--- src/rtl/tristate_bus_ctrl_if.sv ---
// Requester-side handshake and pad-side control bundle for tristate_bus_ctrl.
// WIDTH and NREQ must match the parameters of the attached controller.
interface tristate_bus_ctrl_if #(
    parameter int WIDTH = 8,
    parameter int NREQ  = 2
);
    logic [NREQ-1:0]       i_req;
    logic [NREQ-1:0]       i_we;
    logic [NREQ*WIDTH-1:0] i_wdata;
    logic [NREQ-1:0]       o_ack;
    logic [WIDTH-1:0]      o_rdata;
    logic                  o_busy;
    logic [WIDTH-1:0]      o_bus_dir;
    logic [WIDTH-1:0]      o_bus_out;
    logic [WIDTH-1:0]      i_bus_in;
    logic                  o_bus_strobe;
    logic                  o_bus_rw;

    // Controller side.
    modport slave (
        input  i_req, i_we, i_wdata, i_bus_in,
        output o_ack, o_rdata, o_busy, o_bus_dir, o_bus_out, o_bus_strobe, o_bus_rw
    );

    // Requesters plus the pad buffer model.
    modport master (
        output i_req, i_we, i_wdata, i_bus_in,
        input  o_ack, o_rdata, o_busy, o_bus_dir, o_bus_out, o_bus_strobe, o_bus_rw
    );
endinterface

--- src/rtl/tristate_bus_ctrl.sv ---
// Arbitrates NREQ requesters onto one tristate bus: SETUP/STROBE/HOLD cycles, TURN after reads.
// Define TRISTATE_BUS_CTRL_FIXED_PRIO_EN for fixed priority (lowest index wins) instead of round robin.
module tristate_bus_ctrl #(
    parameter int WIDTH         = 8,
    parameter int NREQ          = 2,
    parameter int STROBE_CYCLES = 2,
    parameter int TURNAROUND    = 1
) (
    input  logic               i_clk,
    input  logic               i_reset,
    tristate_bus_ctrl_if.slave bus
);
    localparam int IDX_W   = (NREQ > 1) ? $clog2(NREQ) : 1;
    localparam int CNT_MAX = (STROBE_CYCLES > TURNAROUND) ? STROBE_CYCLES : TURNAROUND;
    localparam int CNT_W   = (CNT_MAX > 1) ? $clog2(CNT_MAX) : 1;

    typedef enum logic [2:0] {
        ST_IDLE,
        ST_SETUP,
        ST_STROBE,
        ST_HOLD,
        ST_TURN
    } state_t;

    state_t           state;
    logic [IDX_W-1:0] owner;
    logic             owner_we;
    logic [CNT_W-1:0] cnt;

    logic             grant_valid;
    logic [IDX_W-1:0] grant_idx;
    logic             grant_we;
    logic [WIDTH-1:0] grant_wdata;

`ifdef TRISTATE_BUS_CTRL_FIXED_PRIO_EN
    // Descending scan: the last hit, i.e. the lowest requesting index, wins.
    always_comb begin
        // NOTE: every always_comb output gets a default first so no path infers a latch.
        grant_valid = 1'b0;
        grant_idx   = '0;
        for (int i = NREQ - 1; i >= 0; i--) begin
            if (|(bus.i_req & (NREQ'(1) << i))) begin
                grant_valid = 1'b1;
                grant_idx   = IDX_W'(i);
            end
        end
    end
`else
    logic [IDX_W-1:0] rr_ptr;

    // Scan offsets from the pointer downwards so the nearest requester at or after it wins.
    always_comb begin
        // NOTE: every always_comb output gets a default first so no path infers a latch.
        grant_valid = 1'b0;
        grant_idx   = '0;
        for (int i = NREQ - 1; i >= 0; i--) begin
            if (|(bus.i_req & (NREQ'(1) << ((int'(rr_ptr) + i) % NREQ)))) begin
                grant_valid = 1'b1;
                grant_idx   = IDX_W'((int'(rr_ptr) + i) % NREQ);
            end
        end
    end
`endif

    assign grant_we    = |(bus.i_we & (NREQ'(1) << grant_idx));
    assign grant_wdata = WIDTH'(bus.i_wdata >> (int'(grant_idx) * WIDTH));

    // NOTE: sequential state uses non-blocking assignments only, so every register
    // samples pre-edge values regardless of statement order.
    always_ff @(posedge i_clk or posedge i_reset) begin
        if (i_reset) begin
            state            <= ST_IDLE;
            owner            <= '0;
            owner_we         <= 1'b0;
            cnt              <= '0;
            bus.o_ack        <= '0;
            bus.o_rdata      <= '0;
            bus.o_busy       <= 1'b0;
            bus.o_bus_dir    <= '0;
            bus.o_bus_out    <= '0;
            bus.o_bus_strobe <= 1'b0;
            bus.o_bus_rw     <= 1'b0;
`ifndef TRISTATE_BUS_CTRL_FIXED_PRIO_EN
            rr_ptr           <= '0;
`endif
        end else begin
            bus.o_ack <= '0;
            case (state)
                ST_IDLE: begin
                    if (grant_valid) begin
                        state         <= ST_SETUP;
                        owner         <= grant_idx;
                        owner_we      <= grant_we;
                        bus.o_busy    <= 1'b1;
                        bus.o_bus_rw  <= grant_we;
                        bus.o_bus_dir <= {WIDTH{grant_we}};
                        bus.o_bus_out <= grant_we ? grant_wdata : '0;
`ifndef TRISTATE_BUS_CTRL_FIXED_PRIO_EN
                        rr_ptr        <= IDX_W'((int'(grant_idx) + 1) % NREQ);
`endif
                    end
                end

                ST_SETUP: begin
                    state            <= ST_STROBE;
                    cnt              <= '0;
                    bus.o_bus_strobe <= 1'b1;
                end

                ST_STROBE: begin
                    if (cnt == CNT_W'(STROBE_CYCLES - 1)) begin
                        state            <= ST_HOLD;
                        bus.o_bus_strobe <= 1'b0;
                        bus.o_ack        <= NREQ'(1) << owner;
                        if (!owner_we) begin
                            bus.o_rdata <= bus.i_bus_in;
                        end
                    end else begin
                        cnt <= cnt + 1'b1;
                    end
                end

                ST_HOLD: begin
                    cnt           <= '0;
                    bus.o_bus_dir <= '0;
                    bus.o_bus_out <= '0;
                    if (owner_we || TURNAROUND == 0) begin
                        state        <= ST_IDLE;
                        bus.o_busy   <= 1'b0;
                        bus.o_bus_rw <= 1'b0;
                    end else begin
                        state <= ST_TURN;
                    end
                end

                ST_TURN: begin
                    // Bus stays released until the external device has let go of it.
                    if (cnt == CNT_W'(TURNAROUND - 1)) begin
                        state        <= ST_IDLE;
                        bus.o_busy   <= 1'b0;
                        bus.o_bus_rw <= 1'b0;
                    end else begin
                        cnt <= cnt + 1'b1;
                    end
                end

                default: begin
                    state            <= ST_IDLE;
                    bus.o_busy       <= 1'b0;
                    bus.o_bus_dir    <= '0;
                    bus.o_bus_strobe <= 1'b0;
                end
            endcase
        end
    end

    // Structural invariants of the registered outputs.
    a_ack_onehot : assert property (@(posedge i_clk) disable iff (i_reset)
        $onehot0(bus.o_ack));
    a_dir_uniform : assert property (@(posedge i_clk) disable iff (i_reset)
        (bus.o_bus_dir == '0) || (bus.o_bus_dir == '1));
    a_turn_released : assert property (@(posedge i_clk) disable iff (i_reset)
        (state == ST_TURN) |-> (bus.o_bus_dir == '0 && !bus.o_bus_strobe));
    a_busy_state : assert property (@(posedge i_clk) disable iff (i_reset)
        bus.o_busy == (state != ST_IDLE));
    a_strobe_state : assert property (@(posedge i_clk) disable iff (i_reset)
        bus.o_bus_strobe == (state == ST_STROBE));
endmodule
--- src/flat_wrapper.sv ---
// flat-port wrapper written by rule: the top's interface ports become plain ports
module tristate_bus_ctrl_flat 
#(
    parameter int WIDTH         = 8,
    parameter int NREQ          = 2,
    parameter int STROBE_CYCLES = 2,
    parameter int TURNAROUND    = 1
)
  (i_clk, i_reset, bus_i_req, bus_i_we, bus_i_wdata, bus_i_bus_in, bus_o_ack, bus_o_rdata, bus_o_busy, bus_o_bus_dir, bus_o_bus_out, bus_o_bus_strobe, bus_o_bus_rw);
  tristate_bus_ctrl_if #(.WIDTH(WIDTH), .NREQ(NREQ)) bus_i ();
  input  logic i_clk;
  input  logic i_reset;
  input wire logic [$bits(bus_i.i_req)-1:0] bus_i_req;
  input wire logic [$bits(bus_i.i_we)-1:0] bus_i_we;
  input wire logic [$bits(bus_i.i_wdata)-1:0] bus_i_wdata;
  input wire logic [$bits(bus_i.i_bus_in)-1:0] bus_i_bus_in;
  output wire logic [$bits(bus_i.o_ack)-1:0] bus_o_ack;
  output wire logic [$bits(bus_i.o_rdata)-1:0] bus_o_rdata;
  output wire logic [$bits(bus_i.o_busy)-1:0] bus_o_busy;
  output wire logic [$bits(bus_i.o_bus_dir)-1:0] bus_o_bus_dir;
  output wire logic [$bits(bus_i.o_bus_out)-1:0] bus_o_bus_out;
  output wire logic [$bits(bus_i.o_bus_strobe)-1:0] bus_o_bus_strobe;
  output wire logic [$bits(bus_i.o_bus_rw)-1:0] bus_o_bus_rw;
  assign bus_i.i_req = bus_i_req;
  assign bus_i.i_we = bus_i_we;
  assign bus_i.i_wdata = bus_i_wdata;
  assign bus_i.i_bus_in = bus_i_bus_in;
  assign bus_o_ack = bus_i.o_ack;
  assign bus_o_rdata = bus_i.o_rdata;
  assign bus_o_busy = bus_i.o_busy;
  assign bus_o_bus_dir = bus_i.o_bus_dir;
  assign bus_o_bus_out = bus_i.o_bus_out;
  assign bus_o_bus_strobe = bus_i.o_bus_strobe;
  assign bus_o_bus_rw = bus_i.o_bus_rw;
  tristate_bus_ctrl #(.WIDTH(WIDTH), .NREQ(NREQ), .STROBE_CYCLES(STROBE_CYCLES), .TURNAROUND(TURNAROUND)) u_core (.i_clk(i_clk), .i_reset(i_reset), .bus(bus_i));
endmodule
--- config.mk ---
export PLATFORM = ihp-sg13g2
export DESIGN_NAME = tristate_bus_ctrl_flat
export DESIGN_NICKNAME = d
export VERILOG_FILES = /design/src/rtl/tristate_bus_ctrl_if.sv /design/src/rtl/tristate_bus_ctrl.sv /design/src/flat_wrapper.sv
export SDC_FILE = /design/constraint.sdc
export NUM_CORES = 1
export LEC_CHECK = 0
export BUFFER_PORTS_ARGS = -buffer_cell sg13g2_buf_4
export CAP_MARGIN = 20
export CORE_AREA = 24 24 129 132
export CTS_CLUSTER_DIAMETER = 80
export CTS_CLUSTER_SIZE = 6
export DETAILED_ROUTE_END_ITERATION = 16
export DIE_AREA = 0 0 153 156
export PLACE_DENSITY = 0.53
export SLEW_MARGIN = 40
export SYNTH_ARGS = -nofsm -noshare
export SYNTH_HDL_FRONTEND = slang
export SYNTH_SLANG_ARGS = --single-unit
export TNS_END_PERCENT = 1
--- constraint.sdc ---
create_clock -name i_clk -period 1.5 [get_ports i_clk]
set_input_delay 0.225 -clock i_clk [delete_from_list [all_inputs] [get_ports i_clk]]
set_output_delay 0.225 -clock i_clk [all_outputs]
set_load 0.05 [all_outputs]
# Word level (Yosys, flattened, before mapping)
# Cells that the tools add are included.
[totals]
reg_bits = 36
latchBits = 0
mem_bits_rw = 0
rom_bits = 0
in_bits = 30
output_inout_bits = 29
n_memories = 0
[classes]
add_sub_neg = 3
multipliers = 0
n_div = 0
magnitude_cmp = 0
eq_ne = 8
n_shift = 5
mux = 27
bitwise_logic = 8
n_reduce_logical = 19
[ops]
columns = ["op", "count"]
rows = [
  ["$pmux 8 s2", 2],
  ["$shl 1x32->2 const A", 1],
  ["$mux 8", 3],
  ["$shr 16x4->8", 1],
  ["$pmux 3 s5", 1],
  ["$mux 3", 4],
  ["$mux 1", 11],
  ["$reduce_or 2->1", 5],
  ["$pmux 1 s3", 3],
  ["$reduce_and 2->1", 4],
  ["$reduce_and 4->1", 2],
  ["$and 2x2->2", 3],
  ["$eq 3x2->1 const B", 2],
  ["$ne 2x1->1 const B", 3],
  ["$reduce_and 3->1", 2],
  ["$reduce_bool 3->1", 2],
  ["$reduce_or 3->1", 2],
  ["$shl 1x1->2 const A", 3],
  ["$mux 2", 2],
  ["$not 1->1", 4],
  ["$pmux 1 s4", 1],
  ["$add 1x1->1 const B", 3],
  ["$eq 3x1->1 const B", 1],
  ["$eq 3x3->1 const B", 1],
  ["4 further kinds", 4],
]

# Depth between registers and ports, before layout
[logic_depth]
word_depth = 13
mapped_depth = 6
mapped_depth_nobuf = 4

# Least setup slack after synthesis
# OpenSTA, ideal clock, no wires.
[synth_path]
path_kind = "flip-flop to flip-flop"
startpoint = "reg u_core.state[1]"
endpoint = "reg, netlist name u_core.bus.o_rdata[0]"
setup_time_ps = 123
arrival_time_ps = 894
setup_slack_ps = 483
stages_incl_launch_ff = 5
path_buffers = 0
synth_period_minus_slack_ps = 1017
path_cell_list = "dfrbpq_1 > nor2b_2 > nand3_1 > nor2_2 > mux2_1"
[synth_between]
elab_chain_cells = 2
[synth_lines]
columns = ["item", "line", "rtl"]
rows = [
  ["from (decl)", "tristate_bus_ctrl.sv:25", "state_t state;"],
  ["from (signal assigned)", "tristate_bus_ctrl.sv:72", "state <= ST_IDLE;"],
  ["from (signal assigned)", "tristate_bus_ctrl.sv:91", "state <= ST_SETUP;"],
  ["from (signal assigned)", "tristate_bus_ctrl.sv:105", "state <= ST_STROBE;"],
  ["$eq 3x2->1", "tristate_bus_ctrl.sv:88", "case (state)"],
  ["$reduce_and 3->1 (no source line)", "n/a", ""],
]
# No other way between the ends.
# A chain may end at the register's enable or synchronous reset.

# Final worst setup path
[layout_path]
startpoint = "reg u_core.state[1]"
endpoint = "reg, netlist name u_core.bus.o_rdata[5]"
[layout_between]
elab_chain_cells = 2
[layout_lines]
columns = ["item", "line"]
rows = [
  ["$eq 3x2->1", "tristate_bus_ctrl.sv:88"],
  ["$reduce_and 3->1 (no source line)", "n/a"],
]
# No other way between the ends.

==> metrics.txt <==
Max Cap Viol 0; cell area after layout ~0.0036 mm²; slowest CP cell dfrbpq_1; vias in the first global route 1368; initial antenna violation count 0; r2r endpoint u_core.bus.o_rdata[5]; Core Area approximately 0.011 mm²; fmax 843 MHz; Syn Area/Cell 18.7 µm²; share of cells above drive strength 1 0.354; gr usage total 0.0375; Die Area 0.0239 mm²; RSZ-0062 raised after global routing no; post_cts resized 0; Post-Route WL ~6100 µm; Avg WL per Cell 29.0 µm; CTS buffer count 9; final setup skew 0.00772 ns; R2R setup slack around 0.31 ns; Die Span X around 150 µm; CTS tree done; global route overflow 0; data required time of the critical path about 1.6 ns; Setup violations, final 0; reg2reg start u_core.state[1]; largest net degree at the start of global routing 9; worst skew pair latency between 0.2 and 0.25 ns; critical-path maximum fanout 8; status finished, final reports clean; largest cells by area after synthesis dfrbpq_1 53%, mux2_1 12%, o21ai_1 5.8%, a221oi_1 5.5%, nand3_1 3.4%; Routed Antenna Nets 0; CTS sink count 29; DR vias 1194; worst reg-to-reg path cell count 4; cell taking the most area after synthesis dfrbpq_1; first-pass GRT wire length roughly 9500 µm; initial core utilization 0.249; number of diodes 0; post-synth cell types 26; hold bufs inserted after CTS 0; static leakage approximately 460 nW; initial drt markers 70; Yosys reg bits 29; crit path from u_core.state[1]; clock root cell buf_4; Layout area overhead 36.5%; CP max stage delay between 0.2 and 0.3 ns; CP Cell Sequence nor2b_2, nand3_1, nor2_2, mux2_1; # IOs just under 60; total power between 3 and 4 mW; DRC violations left 0; P per Cell Area 1050 mW/mm²; Slew Limit Headroom 0.901; startpoint types flip-flop; H-tree lvl count 3; clock slew at reported path FFs about 0.040 ns; Final min period around 1.2 ns; maximum VDD drop 6.45 mV; Longest Clk Path Bufs 2; slew of the pin with the lowest slew margin roughly 0.25 ns; Slew Viols, Final 0; register area share after synthesis 0.534; placed inst area roughly 0.0035 mm²; worst path arrival time roughly 1.3 ns; Tcrit/Tclk final 0.791; Yosys warning count 1; crit path to u_core.bus.o_rdata[5]; Synth top area share 0.534; Post-DP HPWL 5030 µm; nets ~240; Final TNS setup 0 ns; die height 156 µm; vias per cell 5.63; Final Hold Vio Count 0; Syn Nets roughly 170; min-delay worst type input pin to flip-flop; Synth Instances 142; post-CTS setup buffer count 0; GPL Wtd Cong approximately 0.56; max-fanout violation count 0; router iterations before antenna repair 4; Post-Syn Area ~0.0027 mm²; num rows 27; CP Class flip-flop to flip-flop; Buffers on Ports 58; n_taps 0; CP Capture Type flip-flop
==> power breakdown <==
group          internal (mW)  switching (mW)
Clock                  0.225           0.186
Sequential              1.53           0.156
Combinational          0.723           0.991
==> area by class of cell <==
type	count	area [µm²]
Clock inverter	3	16.3
Sequential cell	29	1420
Clock buffer	9	131
Fill cell	711	7050
Multi-Input combinational cell	91	1080
Inverter	9	50.8
Timing Repair Buffer	71	936
==> worst max-delay path: cells and delay by family, from the launching register on <==
kind	cells	cell delay, ns
mux	1	0.22
simple gates	3	0.57
flops	1	0.28
==> placed cells by master, fill, tap and decap left out, drive strengths merged <==
master  count
a21o        2
a21oi       4
a221oi     10
and2        2
and3        1
buf        80
dfrbpq     29
inv        12
mux2       18
nand2       6
nand2b      3
nand3      10
nand3b      2
nand4       1
nor2        9
nor2b       2
nor3        1
nor4        1
o21ai      17
or2         1
xnor2       1
==> per-stage QoR <==
stage               instances  worst slack [ns]   util  hold WS [ns]
floorplan                 142             0.483      -         0.232
global placement          200             0.311  0.326         0.246
detailed placement        200             0.307  0.326         0.245
CTS                       212             0.288  0.340         0.186
global route              212             0.207  0.340         0.176
finish                    212             0.313  0.340         0.199
==> how the worst min path moves through the flow <==
stage                    startpoint                    end  slack [ns]  cells past startpoint
floorplan              u_core.owner    u_core.bus.o_ack[0]        0.23                      1
global placement       u_core.owner    u_core.bus.o_ack[0]        0.25                      1
detailed placement     u_core.owner    u_core.bus.o_ack[0]        0.25                      1
CTS                 bus_i_bus_in[0]  u_core.bus.o_rdata[0]        0.19                      2
global route        bus_i_bus_in[0]  u_core.bus.o_rdata[0]        0.18                      2
finish              bus_i_bus_in[0]  u_core.bus.o_rdata[0]        0.20                      2
==> flip-flops by register name (all words and copies together) (netlist names) <==
signal and cells:
u_core.bus.o_bus_out 8, u_core.state 3, u_core.cnt 1, u_core.bus.o_bus_dir 1
u_core.bus.o_busy 1, u_core.rr_ptr 1, u_core.bus.o_bus_rw 1, u_core.owner_we 1
u_core.bus.o_bus_strobe 1, u_core.bus.o_rdata 8, u_core.bus.o_ack 2, u_core.owner 1
==> metal layers <==
layer   track usage  vias to the layer above  wire, µm
Metal4            0                        0        39
Metal3       0.0619                        8      2860
Metal5            0                        -         0
Metal1            -                      666         -
Metal2       0.0914                      520      3240
==> logic make-up after synthesis <==
group | count (synthesis) | share of synthesized area
xor+xnor | 1 | 0.00545
compound gates | 33 | 0.138
buf+inv | 22 | 0.0613
flops | 29 | 0.534
simple gates | 39 | 0.139
mux | 18 | 0.123
==> synthesized netlist by cell type <==
cell / count
inv_1: 8
buf_1: 9
nand3b_1: 2
a21o_1: 2
xnor2_1: 1
nor2b_2: 2
dfrbpq_1: 29
or2_1: 1
a21oi_2: 1
o21ai_1: 17
nor4_2: 1
a221oi_1: 10
inv_2: 1
nor2_1: 6
nand3_1: 10
nor2_2: 3
buf_4: 2
nand4_1: 1
nand2b_1: 3
mux2_1: 18
and2_1: 2
nand2_1: 6
and3_1: 1
a21oi_1: 3
buf_2: 2
nor3_1: 1
Power figures use the tool's default switching activity.
